--- src/rtl/cpu_pkg.sv ---
// Shared definitions for the 8-bit accumulator CPU: widths, opcodes, phase
// numbers and the controller run state.
package cpu_pkg;

  localparam int OPCODE_W = 3;
  localparam int PHASE_W  = 3;
  localparam int ADDR_W   = 5;

  localparam logic [OPCODE_W-1:0] OP_HLT = 3'd0;
  localparam logic [OPCODE_W-1:0] OP_SKZ = 3'd1;
  localparam logic [OPCODE_W-1:0] OP_ADD = 3'd2;
  localparam logic [OPCODE_W-1:0] OP_AND = 3'd3;
  localparam logic [OPCODE_W-1:0] OP_XOR = 3'd4;
  localparam logic [OPCODE_W-1:0] OP_LDA = 3'd5;
  localparam logic [OPCODE_W-1:0] OP_STO = 3'd6;
  localparam logic [OPCODE_W-1:0] OP_JMP = 3'd7;

  localparam logic [PHASE_W-1:0] PH_INST_ADDR  = 3'd0;
  localparam logic [PHASE_W-1:0] PH_INST_FETCH = 3'd1;
  localparam logic [PHASE_W-1:0] PH_INST_LOAD  = 3'd2;
  localparam logic [PHASE_W-1:0] PH_IDLE       = 3'd3;
  localparam logic [PHASE_W-1:0] PH_OP_ADDR    = 3'd4;
  localparam logic [PHASE_W-1:0] PH_OP_FETCH   = 3'd5;
  localparam logic [PHASE_W-1:0] PH_ALU_OP     = 3'd6;
  localparam logic [PHASE_W-1:0] PH_STORE      = 3'd7;

  typedef enum logic {
    RUNNING = 1'b0,
    HALTED  = 1'b1
  } run_state_t;

  // Instructions whose operand comes from memory through the ALU.
  function automatic logic is_alu_op(input logic [OPCODE_W-1:0] op);
    return (op == OP_ADD) || (op == OP_AND) || (op == OP_XOR) || (op == OP_LDA);
  endfunction

endpackage

--- src/rtl/cpu_phase_counter.sv ---
// Wrapping phase counter with a hold input and asynchronous active-high reset.
module cpu_phase_counter #(
  parameter int WIDTH = 3
) (
  input  logic             Clk,
  input  logic             Reset,
  input  logic             hold,
  output logic [WIDTH-1:0] count
);

  always_ff @(posedge Clk or posedge Reset) begin
    if (Reset)
      count <= '0;
    else if (!hold)
      count <= count + WIDTH'(1);
  end

endmodule

--- src/rtl/cpu_controller.sv ---
// Eight-phase control sequencer: phase counter plus sticky halt flag, with all
// datapath strobes decoded combinationally from phase, opcode and Zero.
module cpu_controller #(
  parameter int OPCODE_W = 3,
  parameter int PHASE_W  = 3
) (
  input  logic                Clk,
  input  logic                Reset,
  input  logic [OPCODE_W-1:0] Opcode,
  input  logic                Zero,
  output logic [PHASE_W-1:0]  Phase,
  output logic                Sel,
  output logic                Rd,
  output logic                Ld_ir,
  output logic                Inc_pc,
  output logic                Ld_pc,
  output logic                Ld_ac,
  output logic                Wr,
  output logic                Data_e,
  output logic                Halt
);

  import cpu_pkg::*;

  if (OPCODE_W != 3 || PHASE_W != 3) begin : g_bad_width
    $error("cpu_controller: OPCODE_W and PHASE_W must both be 3");
  end

  run_state_t state_q;
  run_state_t state_next;
  logic       alu_op;

  assign alu_op = is_alu_op(Opcode);

  // The counter holds on the same edge that enters HALTED, so Phase sticks at 4.
  cpu_phase_counter #(.WIDTH(PHASE_W)) u_phase (
    .Clk   (Clk),
    .Reset (Reset),
    .hold  (state_next == HALTED),
    .count (Phase)
  );

  always_ff @(posedge Clk or posedge Reset) begin
    if (Reset)
      state_q <= RUNNING;
    else
      state_q <= state_next;
  end

  always_comb begin
    state_next = state_q;
    if (state_q == RUNNING && Phase == PH_OP_ADDR && Opcode == OP_HLT)
      state_next = HALTED;
  end

  // Once halted only Halt stays up; Inc_pc must not repeat while frozen in phase 4.
  always_comb begin
    Sel    = 1'b0;
    Rd     = 1'b0;
    Ld_ir  = 1'b0;
    Inc_pc = 1'b0;
    Ld_pc  = 1'b0;
    Ld_ac  = 1'b0;
    Wr     = 1'b0;
    Data_e = 1'b0;
    Halt   = 1'b0;
    if (state_q == HALTED) begin
      Halt = 1'b1;
    end else begin
      case (Phase)
        PH_INST_ADDR: begin
          Sel = 1'b1;
        end
        PH_INST_FETCH: begin
          Sel = 1'b1;
          Rd  = 1'b1;
        end
        PH_INST_LOAD, PH_IDLE: begin
          Sel   = 1'b1;
          Rd    = 1'b1;
          Ld_ir = 1'b1;
        end
        PH_OP_ADDR: begin
          Inc_pc = 1'b1;
          Halt   = (Opcode == OP_HLT);
        end
        PH_OP_FETCH: begin
          Rd = alu_op;
        end
        PH_ALU_OP: begin
          Rd     = alu_op;
          Inc_pc = (Opcode == OP_SKZ) && Zero;
          Ld_pc  = (Opcode == OP_JMP);
          Data_e = (Opcode == OP_STO);
        end
        PH_STORE: begin
          Rd     = alu_op;
          Ld_ac  = alu_op;
          Ld_pc  = (Opcode == OP_JMP);
          Wr     = (Opcode == OP_STO);
          Data_e = (Opcode == OP_STO);
        end
        default: begin
        end
      endcase
    end
  end

endmodule

--- config.mk ---
export PLATFORM = asap7
export DESIGN_NAME = cpu_controller
export DESIGN_NICKNAME = d
export VERILOG_FILES = /design/src/rtl/cpu_pkg.sv /design/src/rtl/cpu_phase_counter.sv /design/src/rtl/cpu_controller.sv
export SDC_FILE = /design/constraint.sdc
export NUM_CORES = 1
export LEC_CHECK = 0
export BUFFER_PORTS_ARGS = -buffer_cell BUFx2_ASAP7_75t_R
export CORE_AREA = 2 2 6.1 6.3
export CORNER = WC
export DETAILED_ROUTE_END_ITERATION = 7
export DIE_AREA = 0 0 8.1 8.3
export MAX_ROUTING_LAYER = M5
export PLACE_DENSITY = 0.55
export SETUP_SLACK_MARGIN = 15.0
export SLEW_MARGIN = 20
export SYNTH_ARGS = -nofsm -noshare
export SYNTH_HDL_FRONTEND = slang
export SYNTH_SLANG_ARGS = --single-unit
--- constraint.sdc ---
# times in ps, capacitances in fF
create_clock -name Clk -period 450 [get_ports Clk]
set_input_delay 22.5 -clock Clk [delete_from_list [all_inputs] [get_ports Clk]]
set_output_delay 22.5 -clock Clk [all_outputs]
set_load 10 [all_outputs]
==> metrics, run 1 <==
status=finished, final reports clean; Final Routed Wirelength=114 um; Worst Tran Pin Value=130 ps; # Post-CTS Setup Buffers=0; DRT antenna net count=0; Pleak=0.0962 uW; CTS Root Buffer Type=BUFx2; Post-Syn Area per Cell=0.122 sq um; placed insts=89; Die Height=8.30 um; Synth Flop Type=DFFASRHQNx1; IO Count=18; worst reg2reg startpoint=u_phase.count[0]; f_max=2.49 GHz; Fillers=88; FP Rows=15; worst relative slew slack=59.4%; count of cell types in the netlist=17; die area=67.2 sq um; M3 wire length=50 um; Final Critical Period=401 ps; slack of the worst reg-to-reg path=129 ps; Area Growth Syn to Fin=47.3%; M4 WL=16 um; placed cell area=6.93 sq um; DRC=0; Ant. Diodes=0; total power per unit cell area=2170 nW/um^2; DP HPWL=97.6 um; Synth area leader=DFFASRHQNx1; cells after synthesis=40; synthesis-stage register bit count=4; Die W=8.10 um; CTS tree=done; M2 WL=35 um; share of layout cells above drive strength 1=55.6%; Mapped Area=4.90 sq um; setup slack at placement=106 ps; final-stage net count=71; cts bufs inserted=3; Finished Layout Cells=93; routability cong.=0.598; CTS clk-pin slew, worst paths=15 ps; first-pass GRT wire length=185 um; Clock Latency Late Sink=50 ps; Final WS setup=48.7 ps; Tcrit/Tclk final=89.2%; largest net degree at the start of global routing=11; Highest Signal Layer=M5; global route overflow=0; RSZ-0062 raised after global routing=false; core area=16.2 sq um; GR Util All Layers=2.94%; # resized after CTS=0; Pins Over Slew Limit=0; Worst EP arrival=379 ps; critical path launch point type=register; hold buffers post-CTS=1; share of the synthesized area in the top cell type=31.0%; reg2reg end=u_phase.count[2]; DR vias=394; Routed WL per cell=1.23 um; WS Path Type=reg -> out; Yosys Warn Count=1; setup TNS=0 ps; vias in the first global route=408; Post-synth ARST share=100%; Final Cell Area=7.22 sq um; H-tree depth=1; final hold vios=0; Starting DRT DRC Count=9; Initial Utilization=30.3%; worst min path class=in -> async; Area contributors post-synth=DFFASRHQNx1, AND3x1, NAND2x1; Worst VDD drop=0.247 mV; clock sink total=4; CP Capture Type=output pin; port bufs=17; R2R cell count=4; clock buffer depth=2; Clock Skew=2.13 ps; vias per inst=4.24; sequential fraction of the synthesis area=31.0%; Pre-Repair DR Iteration Count=3; WP data required=428 ps; worst-path maximum fanout=10; max_cap viols=0; setup violators final=0
## per-stage QoR
| step | util [%] | hold slack [ps] | power [uW] |
|---|---|---|---|
| floorplan | - | 7.09 | 6.17 |
| global placement | 42.8 | 36.7 | 7.25 |
| detailed placement | 42.8 | 36.0 | 7.24 |
| CTS | 44.6 | 9.44 | 15.7 |
| global route | 44.6 | 10.3 | 16.3 |
| finish | 44.6 | 9.29 | 15.7 |
## worst max-delay path by stage
stage | from | cells past startpoint | slack [ps] | to
floorplan | u_phase.count[2] | 3 | 103 | Ld_pc
global placement | state_q | 4 | 108 | Wr
detailed placement | state_q | 4 | 106 | Wr
CTS | state_q | 4 | 49 | Wr
global route | state_q | 4 | 38 | Wr
finish | state_q | 4 | 49 | Wr
## power by group
part / switching [uW] / internal [uW]
Clock: 3.19 / 5.21
Sequential: 0 / 5.13
Combinational: 1.15 / 0.887
Total: 4.33 / 11.2
## cell usage after synthesis, types with 2 or more instances
cell type / n
AND2x2: 2
AND3x1: 6
BUFx6f: 2
DFFASRHQNx1: 4
INVx2: 5
NAND2x1: 4
NOR2x1: 3
OA21x2: 2
OR3x1: 2
OR5x1: 2
XNOR2x1: 2
## critical path, stage by stage (launching register included)
cell,delay [ps]
DFFASRHQNx1,135
INVx2,31
OR5x1,84
NOR2x2,18
BUFx2,60
## sequential cells by signal, indices dropped and copies added, names as in the netlist
register	flops
state_q	1
u_phase.count	3
## cell type report
type                       count  area [sq um]  area share [%]
tap                           30         0.875            12.1
inverter                       7         0.408            5.66
sequential                     4          1.52            21.0
multi-input combinational     26          2.64            36.6
clock buffer                   3         0.219            3.03
timing repair buffer          19          1.39            19.2
tie                            4         0.175            2.42
## placed cells by master, fill, tap and decap left out
cell type    synthesis  final
AND2x2               2      2
AND3x1               6      6
AND4x2               1      1
AO21x2               1      1
BUFx2                0     22
DFFASRHQNx1          4      4
INVx1                1      1
INVx2                5      5
INVx3                1      1
NAND2x1              4      4
NOR2x1               3      3
NOR2x2               1      1
OA21x2               2      2
OR3x1                2      2
OR5x1                2      2
TIEHIx1              1      4
XNOR2x1              2      2
## routing by layer
layer | global-route usage (%) | vias up
M1 | - | 169
M2 | 3.27 | 188
M3 | 4.13 | 23
M4 | 2.28 | 14
M5 | 1.62 | 0
M6 | - | 0
M7 | - | -
## cell families (layout without fill, tap and decap cells)
logic type,count (synthesis),in the layout,share of synthesized area (%)
flip-flops,4,4,31.0
XOR/XNOR,2,2,7.14
AO/OA/AOI/OAI,3,3,6.25
other,1,4,0.893
buffers and inverters,9,29,14.3
AND/OR/NAND/NOR,21,21,40.5
Note: power is estimated with default switching activity, not from simulation.
==> inputs of run 2 (changes only) <==
Settings changed: REMOVE_ABC_BUFFERS from default to 1.
==> metrics, run 2 (synthesis gave the netlist of run 1 again) <==
max incr delay on CP=134 ps (-2 ps); DP HPWL=102 um (+4.2%); most frequent cells in the layout=BUFx2, AND3x1, INVx2; # resized after CTS=0 (unchanged); Final Power=15.6 uW (-0.27%); f_max=2.49 GHz (about the same); core area=16.2 sq um (unchanged); total power per unit cell area=2190 nW/um^2 (+0.74%); max_cap viols=0 (unchanged); Finished Layout Cells=92 (-1.1%); Initial Utilization=30.3% (unchanged); Worst VDD drop=0.557 mV (+130%); register area=1.52 sq um (unchanged); M3 wire length=50 um (unchanged); M4 WL=12 um (-25%); Ant. Diodes=0 (unchanged); Final Critical Period=401 ps (+0.128 ps); worst min path class=in -> async; global route overflow=0 (unchanged); Pleak=0.0947 uW (-1.6%); Fillers=104 (+18%); WP data required=428 ps (about the same); GR Util All Layers=2.96% (+0.027 points); die area=67.2 sq um (unchanged); top flop regs=u_phase.count (3), state_q (1); worst relative slew slack=56.5% (-2.9 points); worst path cell trace=INVx2 > OR5x1 > NOR2x2 > BUFx2; vias in the first global route=433 (+6.1%); Clock Latency Late Sink=50 ps (about the same); M2 WL=39 um (+11%); Die Height=8.30 um (unchanged); Worst Tran Pin Value=139 ps (+9.21 ps); port bufs=17 (unchanged); Tcrit/Tclk final=89.2% (about the same); Crit-path slowest cell=DFFASRHQNx1; status=finished, final reports clean; Clock Skew=2.54 ps (+0.413 ps); CP Capture Type=output pin; placed insts=88 (-1.1%); Die W=8.10 um (unchanged); clock sink total=4 (unchanged); DRT antenna net count=0 (unchanged); Area Growth Syn to Fin=45.8%; CTS Root Buffer Type=BUFx2; Worst EP arrival=379 ps (about the same); routability cong.=0.518 (-13%); worst-path maximum fanout=10 (unchanged); Final Routed Wirelength=118 um (+3.5%); placed cell area=6.85 sq um (-1.1%); Final Cell Area=7.14 sq um (-1.0%); Biggest register=u_phase.count; commonest non-fill, non-tap cell in the layout=BUFx2; area of the multi-input gates=2.64 sq um (unchanged); Starting DRT DRC Count=8 (-1); largest net degree at the start of global routing=11 (unchanged); max reg flops=3 (unchanged); H-tree depth=1 (unchanged); CTS tree=done; final hold vios=0 (unchanged); Core Util, Final=44.1% (-0.45 points); Routed WL per cell=1.28 um (+4.6%); cts bufs inserted=3 (unchanged); DRC=0 (unchanged); setup TNS=0 ps (unchanged); final-stage net count=70 (-1.4%); share of layout cells above drive strength 1=54.8% (-0.72 points); first-pass GRT wire length=188 um (+1.6%); vias per inst=4.42 (+4.4%); CTS clk-pin slew, worst paths=15 ps (about the same); critical path launch point type=register; Pre-Repair DR Iteration Count=2 (-1); clock buffer depth=2 (unchanged); setup violators final=0 (unchanged); IO Count=18 (unchanged); RSZ-0062 raised after global routing=false; WS Path Type=reg -> out; DR vias=407 (+3.3%); FP Rows=15 (unchanged); Pins Over Slew Limit=0 (unchanged)
## run 2: critical path, delay by kind of cell (launching register included)
family        cells  cell delay [ps]
flops             1              134
buf+inv           2               92
simple gates      2              102
## run 2: timing repair
action                                 in CTS  in global routing
hold buffers                                1                  0
setup buffers                               0                  0
endpoints found under the hold margin       4                  0
## run 2: path summary, 6_finish.rpt
path | endpoint | from | depth (start not counted) | slack (ps)
worst max-delay path | Wr | state_q | 4 | 49
worst min-delay path | u_phase.count[0] | Reset | 3 | 10
worst max register to register | state_q | u_phase.count[0] | 3 | 155
worst min register to register | u_phase.count[2] | u_phase.count[2] | 1 | 114
max in group asynchronous | state_q | Reset | 3 | 422
min in group Clk | state_q | Opcode[0] | 4 | 44
## run 2: layer usage
metal	vias to the layer above	global-route usage (%)	part of all wire, %
M7	-	-	0
M6	0	-	0
M5	0	1.99	13
M4	12	1.74	10
M3	25	3.71	42
M2	203	4.00	33
M1	167	-	-
## run 2: final cells by class
class,instances,share of cell area [%]
tap,30,12.2
clock buffer,3,3.06
tie,4,2.45
multi-input combinational,26,36.9
inverter,7,5.71
timing repair buffer,18,18.4
sequential,4,21.2
## run 2: power by group
group	switching (uW)	internal, uW
registers	0	5.13
clock network	3.13	5.21
logic	1.17	0.887
## run 2: through the flow
stage	setup slack [ps]	hold WS, ps
2_1_floorplan	96.9	7.09
3_3_place_gp	105	37.2
3_5_place_dp	103	37.5
4_1_cts	47.8	9.63
5_1_grt	35.0	9.71
6_report	48.6	10.1
==> inputs of run 3 (changes only) <==
Settings changed: BUFFER_PORTS_ARGS -buffer_cell BUFx2_ASAP7_75t_R to default, DONT_BUFFER_PORTS from default to 1, PLACE_DENSITY 0.55 to 0.41, SYNTH_HIERARCHICAL from default to 1, SYNTH_MINIMUM_KEEP_SIZE from default to 0.
==> metrics, run 3 <==
status=finished, final reports clean; worst min path class=in -> async; Synth area leader=DFFASRHQNx1; # Post-CTS Setup Buffers=0 (unchanged); Pleak=0.0811 uW (-14%); critical path launch point type=register; Pins Over Slew Limit=0 (unchanged); vias per inst=4.41 (-0.37%); Clock Latency Late Sink=49 ps (about the same); Area Growth Syn to Fin=49.3%; post-synthesis simple-gate area fraction=31.0% (-9.5 points); Biggest register=u_phase/count; final hold vios=0 (unchanged); max incr delay on CP=105 ps (-28 ps); Crit-path slowest cell=DFFASRHQNx1; final-stage net count=59 (-16%); commonest non-fill, non-tap cell in the layout=BUFx2; synthesis-stage register bit count=4 (unchanged); total power per unit cell area=2490 nW/um^2 (+14%); RSZ-0062 raised after global routing=false; first-pass GRT wire length=175 um (-6.9%); routability cong.=0.506 (-2.4%); global route overflow=0 (unchanged); core area=16.2 sq um (unchanged); sequential fraction of the synthesis area=35.4% (+4.4 points); worst-path maximum fanout=6 (-4); Clock power frac=51.1% (-2.3 points); count leader, synth=INVx1; XOR/XNOR Fraction of Synth Area=11.9% (+4.8 points); setup TNS=0 ps (unchanged); Final Routed Wirelength=106 um (-10%); setup violators final=0 (unchanged); clock buffer depth=2 (unchanged); Area contributors post-synth=DFFASRHQNx1, AND2x2, INVx1; Critical path origin=u_phase/count[1]; port bufs=0 (-17); Worst VDD drop=0.362 mV (-35%); WP data required=428 ps (about the same); largest net degree at the start of global routing=8 (-3); max_cap viols=0 (unchanged); slack of the worst reg-to-reg path=56 ps (-99 ps); Synth Flop Type=DFFASRHQNx1; Crit path depth=5 (+1); most frequent cells in the layout=BUFx2, INVx1, AND2x2, DFFASRHQNx1, TIEHIx1; Yosys Warn Count=33 (+32); Fillers=96 (-7.7%); Ant. Diodes=0 (unchanged); adder-cell share of the synthesized area=0% (unchanged); Post-synth ARST share=100% (unchanged); placed cell area=5.92 sq um (-14%); Die Height=8.30 um (unchanged); CP top delay family=buffers and inverters; DP HPWL=102 um (-0.20%); GR Util All Layers=2.88% (-0.082 points); DRT antenna net count=0 (unchanged); Worst EP arrival=396 ps (+17 ps); Pre-Repair DR Iteration Count=2 (unchanged); FP Rows=15 (unchanged); H-tree depth=1 (unchanged); CTS tree=done; worst path cell trace=INVx1 > BUFx4f > AND5x1 > AND3x1 > BUFx6f; cells after synthesis=36 (-10%); CTS clk-pin slew, worst paths=14 ps (about the same); vias in the first global route=359 (-17%); R2R cell count=6 (+3); f_max=2.39 GHz (-4.0%); worst relative slew slack=72.0% (+16 points); Worst Tran Pin Value=89.5 ps (-49.7 ps); Final Cell Area=6.40 sq um (-10%); DR vias=357 (-12%); Crit path buffers/inverters=3 (+1); Starting DRT DRC Count=3 (-5); clock sink total=4 (unchanged); share of the synthesized area in the top cell type=35.4% (+4.4 points); Compound-Gate Fraction of Synth Area=10.2% (+4.0 points); Tcrit/Tclk final=93.0% (+3.8 points); Die W=8.10 um (unchanged); Switching Share=22.7% (-4.8 points); Routed WL per cell=1.31 um (+2.0%); max reg flops=3 (unchanged); most frequent cells after synthesis=INVx1, AND2x2, DFFASRHQNx1, OR3x1; largest family of logic cells by synthesized area=simple AND/OR/NAND/NOR gates; CTS Root Buffer Type=BUFx2; count of cell types in the netlist=17 (unchanged); WS Path Type=reg -> out; DRC=0 (unchanged); Clock Skew=1.92 ps (-0.621 ps); die area=67.2 sq um (unchanged); Final Power=15.9 uW (+1.9%); worst reg2reg startpoint=u_phase/count[1]; Internal Power=12.2 uW (+8.9%); IO Count=18 (unchanged); Sequential Power Share=40.8% (+7.9 points); Final Critical Period=418 ps (+16.9 ps); Net Sw Power=3.61 uW (-16%); cts bufs inserted=3 (unchanged); Post-Syn Area per Cell=0.119 sq um (-2.8%); CP Capture Type=output pin; top flop regs=u_phase/count (3), state_q (1); Initial Utilization=26.5% (-3.8 points); share of total power in combinational logic=8.1% (-5.6 points); share of layout cells above drive strength 1=43.1% (-12 points); Mapped Area=4.29 sq um (-12%)
-- run 3: worst register-to-register path, stage delays in order, from the launching register on --
cell	delay (ps)
DFFASRHQNx1	98
INVx1	29
OR4x1	60
OR3x1	49
NAND2x1	44
OR3x1	47
XNOR2x1	35
-- run 3: layout make-up --
type                    count  area, sq um  share of cell area, %
inverters                   9        0.408                   6.38
multi-input cells          21         2.27                   35.5
clock buffers               3        0.219                   3.42
repair buffers             10        0.933                   14.6
tie cells                   4        0.175                   2.73
flip-flops and latches      4         1.52                   23.7
well taps                  30        0.875                   13.7
-- run 3: worst paths after layout --
kind | to
min in group Clk | state_q
min | u_phase/count[0]
max reg2reg | u_phase/count[2]
max in group asynchronous | state_q
min reg2reg | u_phase/count[2]
max | Wr
-- run 3: stage by stage --
step | utilization, % | worst slack (ps) | std cells | hold slack, ps
after floorplan | - | -80.2 | 38 | 0.408
after global placement | 36.6 | 61.6 | 75 | 1.21
after detailed placement | 36.6 | 56.7 | 75 | 1.48
after CTS | 39.4 | 21.4 | 81 | 9.42
after global routing | 39.5 | 15.2 | 81 | 10.1
final | 39.5 | 31.7 | 81 | 9.09
-- run 3: what timing repair did --
action / 4_1_cts / 5_1_grt
endpoints found under the hold margin: 4 / 0
cloned: 0 / 0
hold buffers: 3 / 0
gates resized for setup: 1 / 1
pin swaps: 0 / 0
endpoints found under the setup margin: 3 / 1
-- run 3: cell families (layout without fill, tap and decap cells) --
group	count (synthesis)	in the layout
and+or+nand+nor	14	14
buffers and inverters	9	22
AOI/OAI and AO/OA	4	4
DFF	4	4
xor gates and xnor gates	3	3
other	2	4
-- run 3: power groups by stage --
stage | logic, uW | registers, uW | clock network (uW)
floorplan | 0.838 | 6.59 | 0
global placement | 0.917 | 6.59 | 0
detailed placement | 0.928 | 6.59 | 0
CTS | 1.30 | 6.49 | 8.32
global route | 1.41 | 6.48 | 8.85
finish | 1.29 | 6.49 | 8.14
-- run 3: routing by layer --
layer / vias up / wire, um / track usage (%)
M5: 0 / 11 / 1.80
M4: 10 / 20 / 2.28
M3: 25 / 41 / 3.62
M6: 0 / 0 / -
M7: - / 0 / -
M1: 139 / - / -
M2: 183 / 33 / 3.48
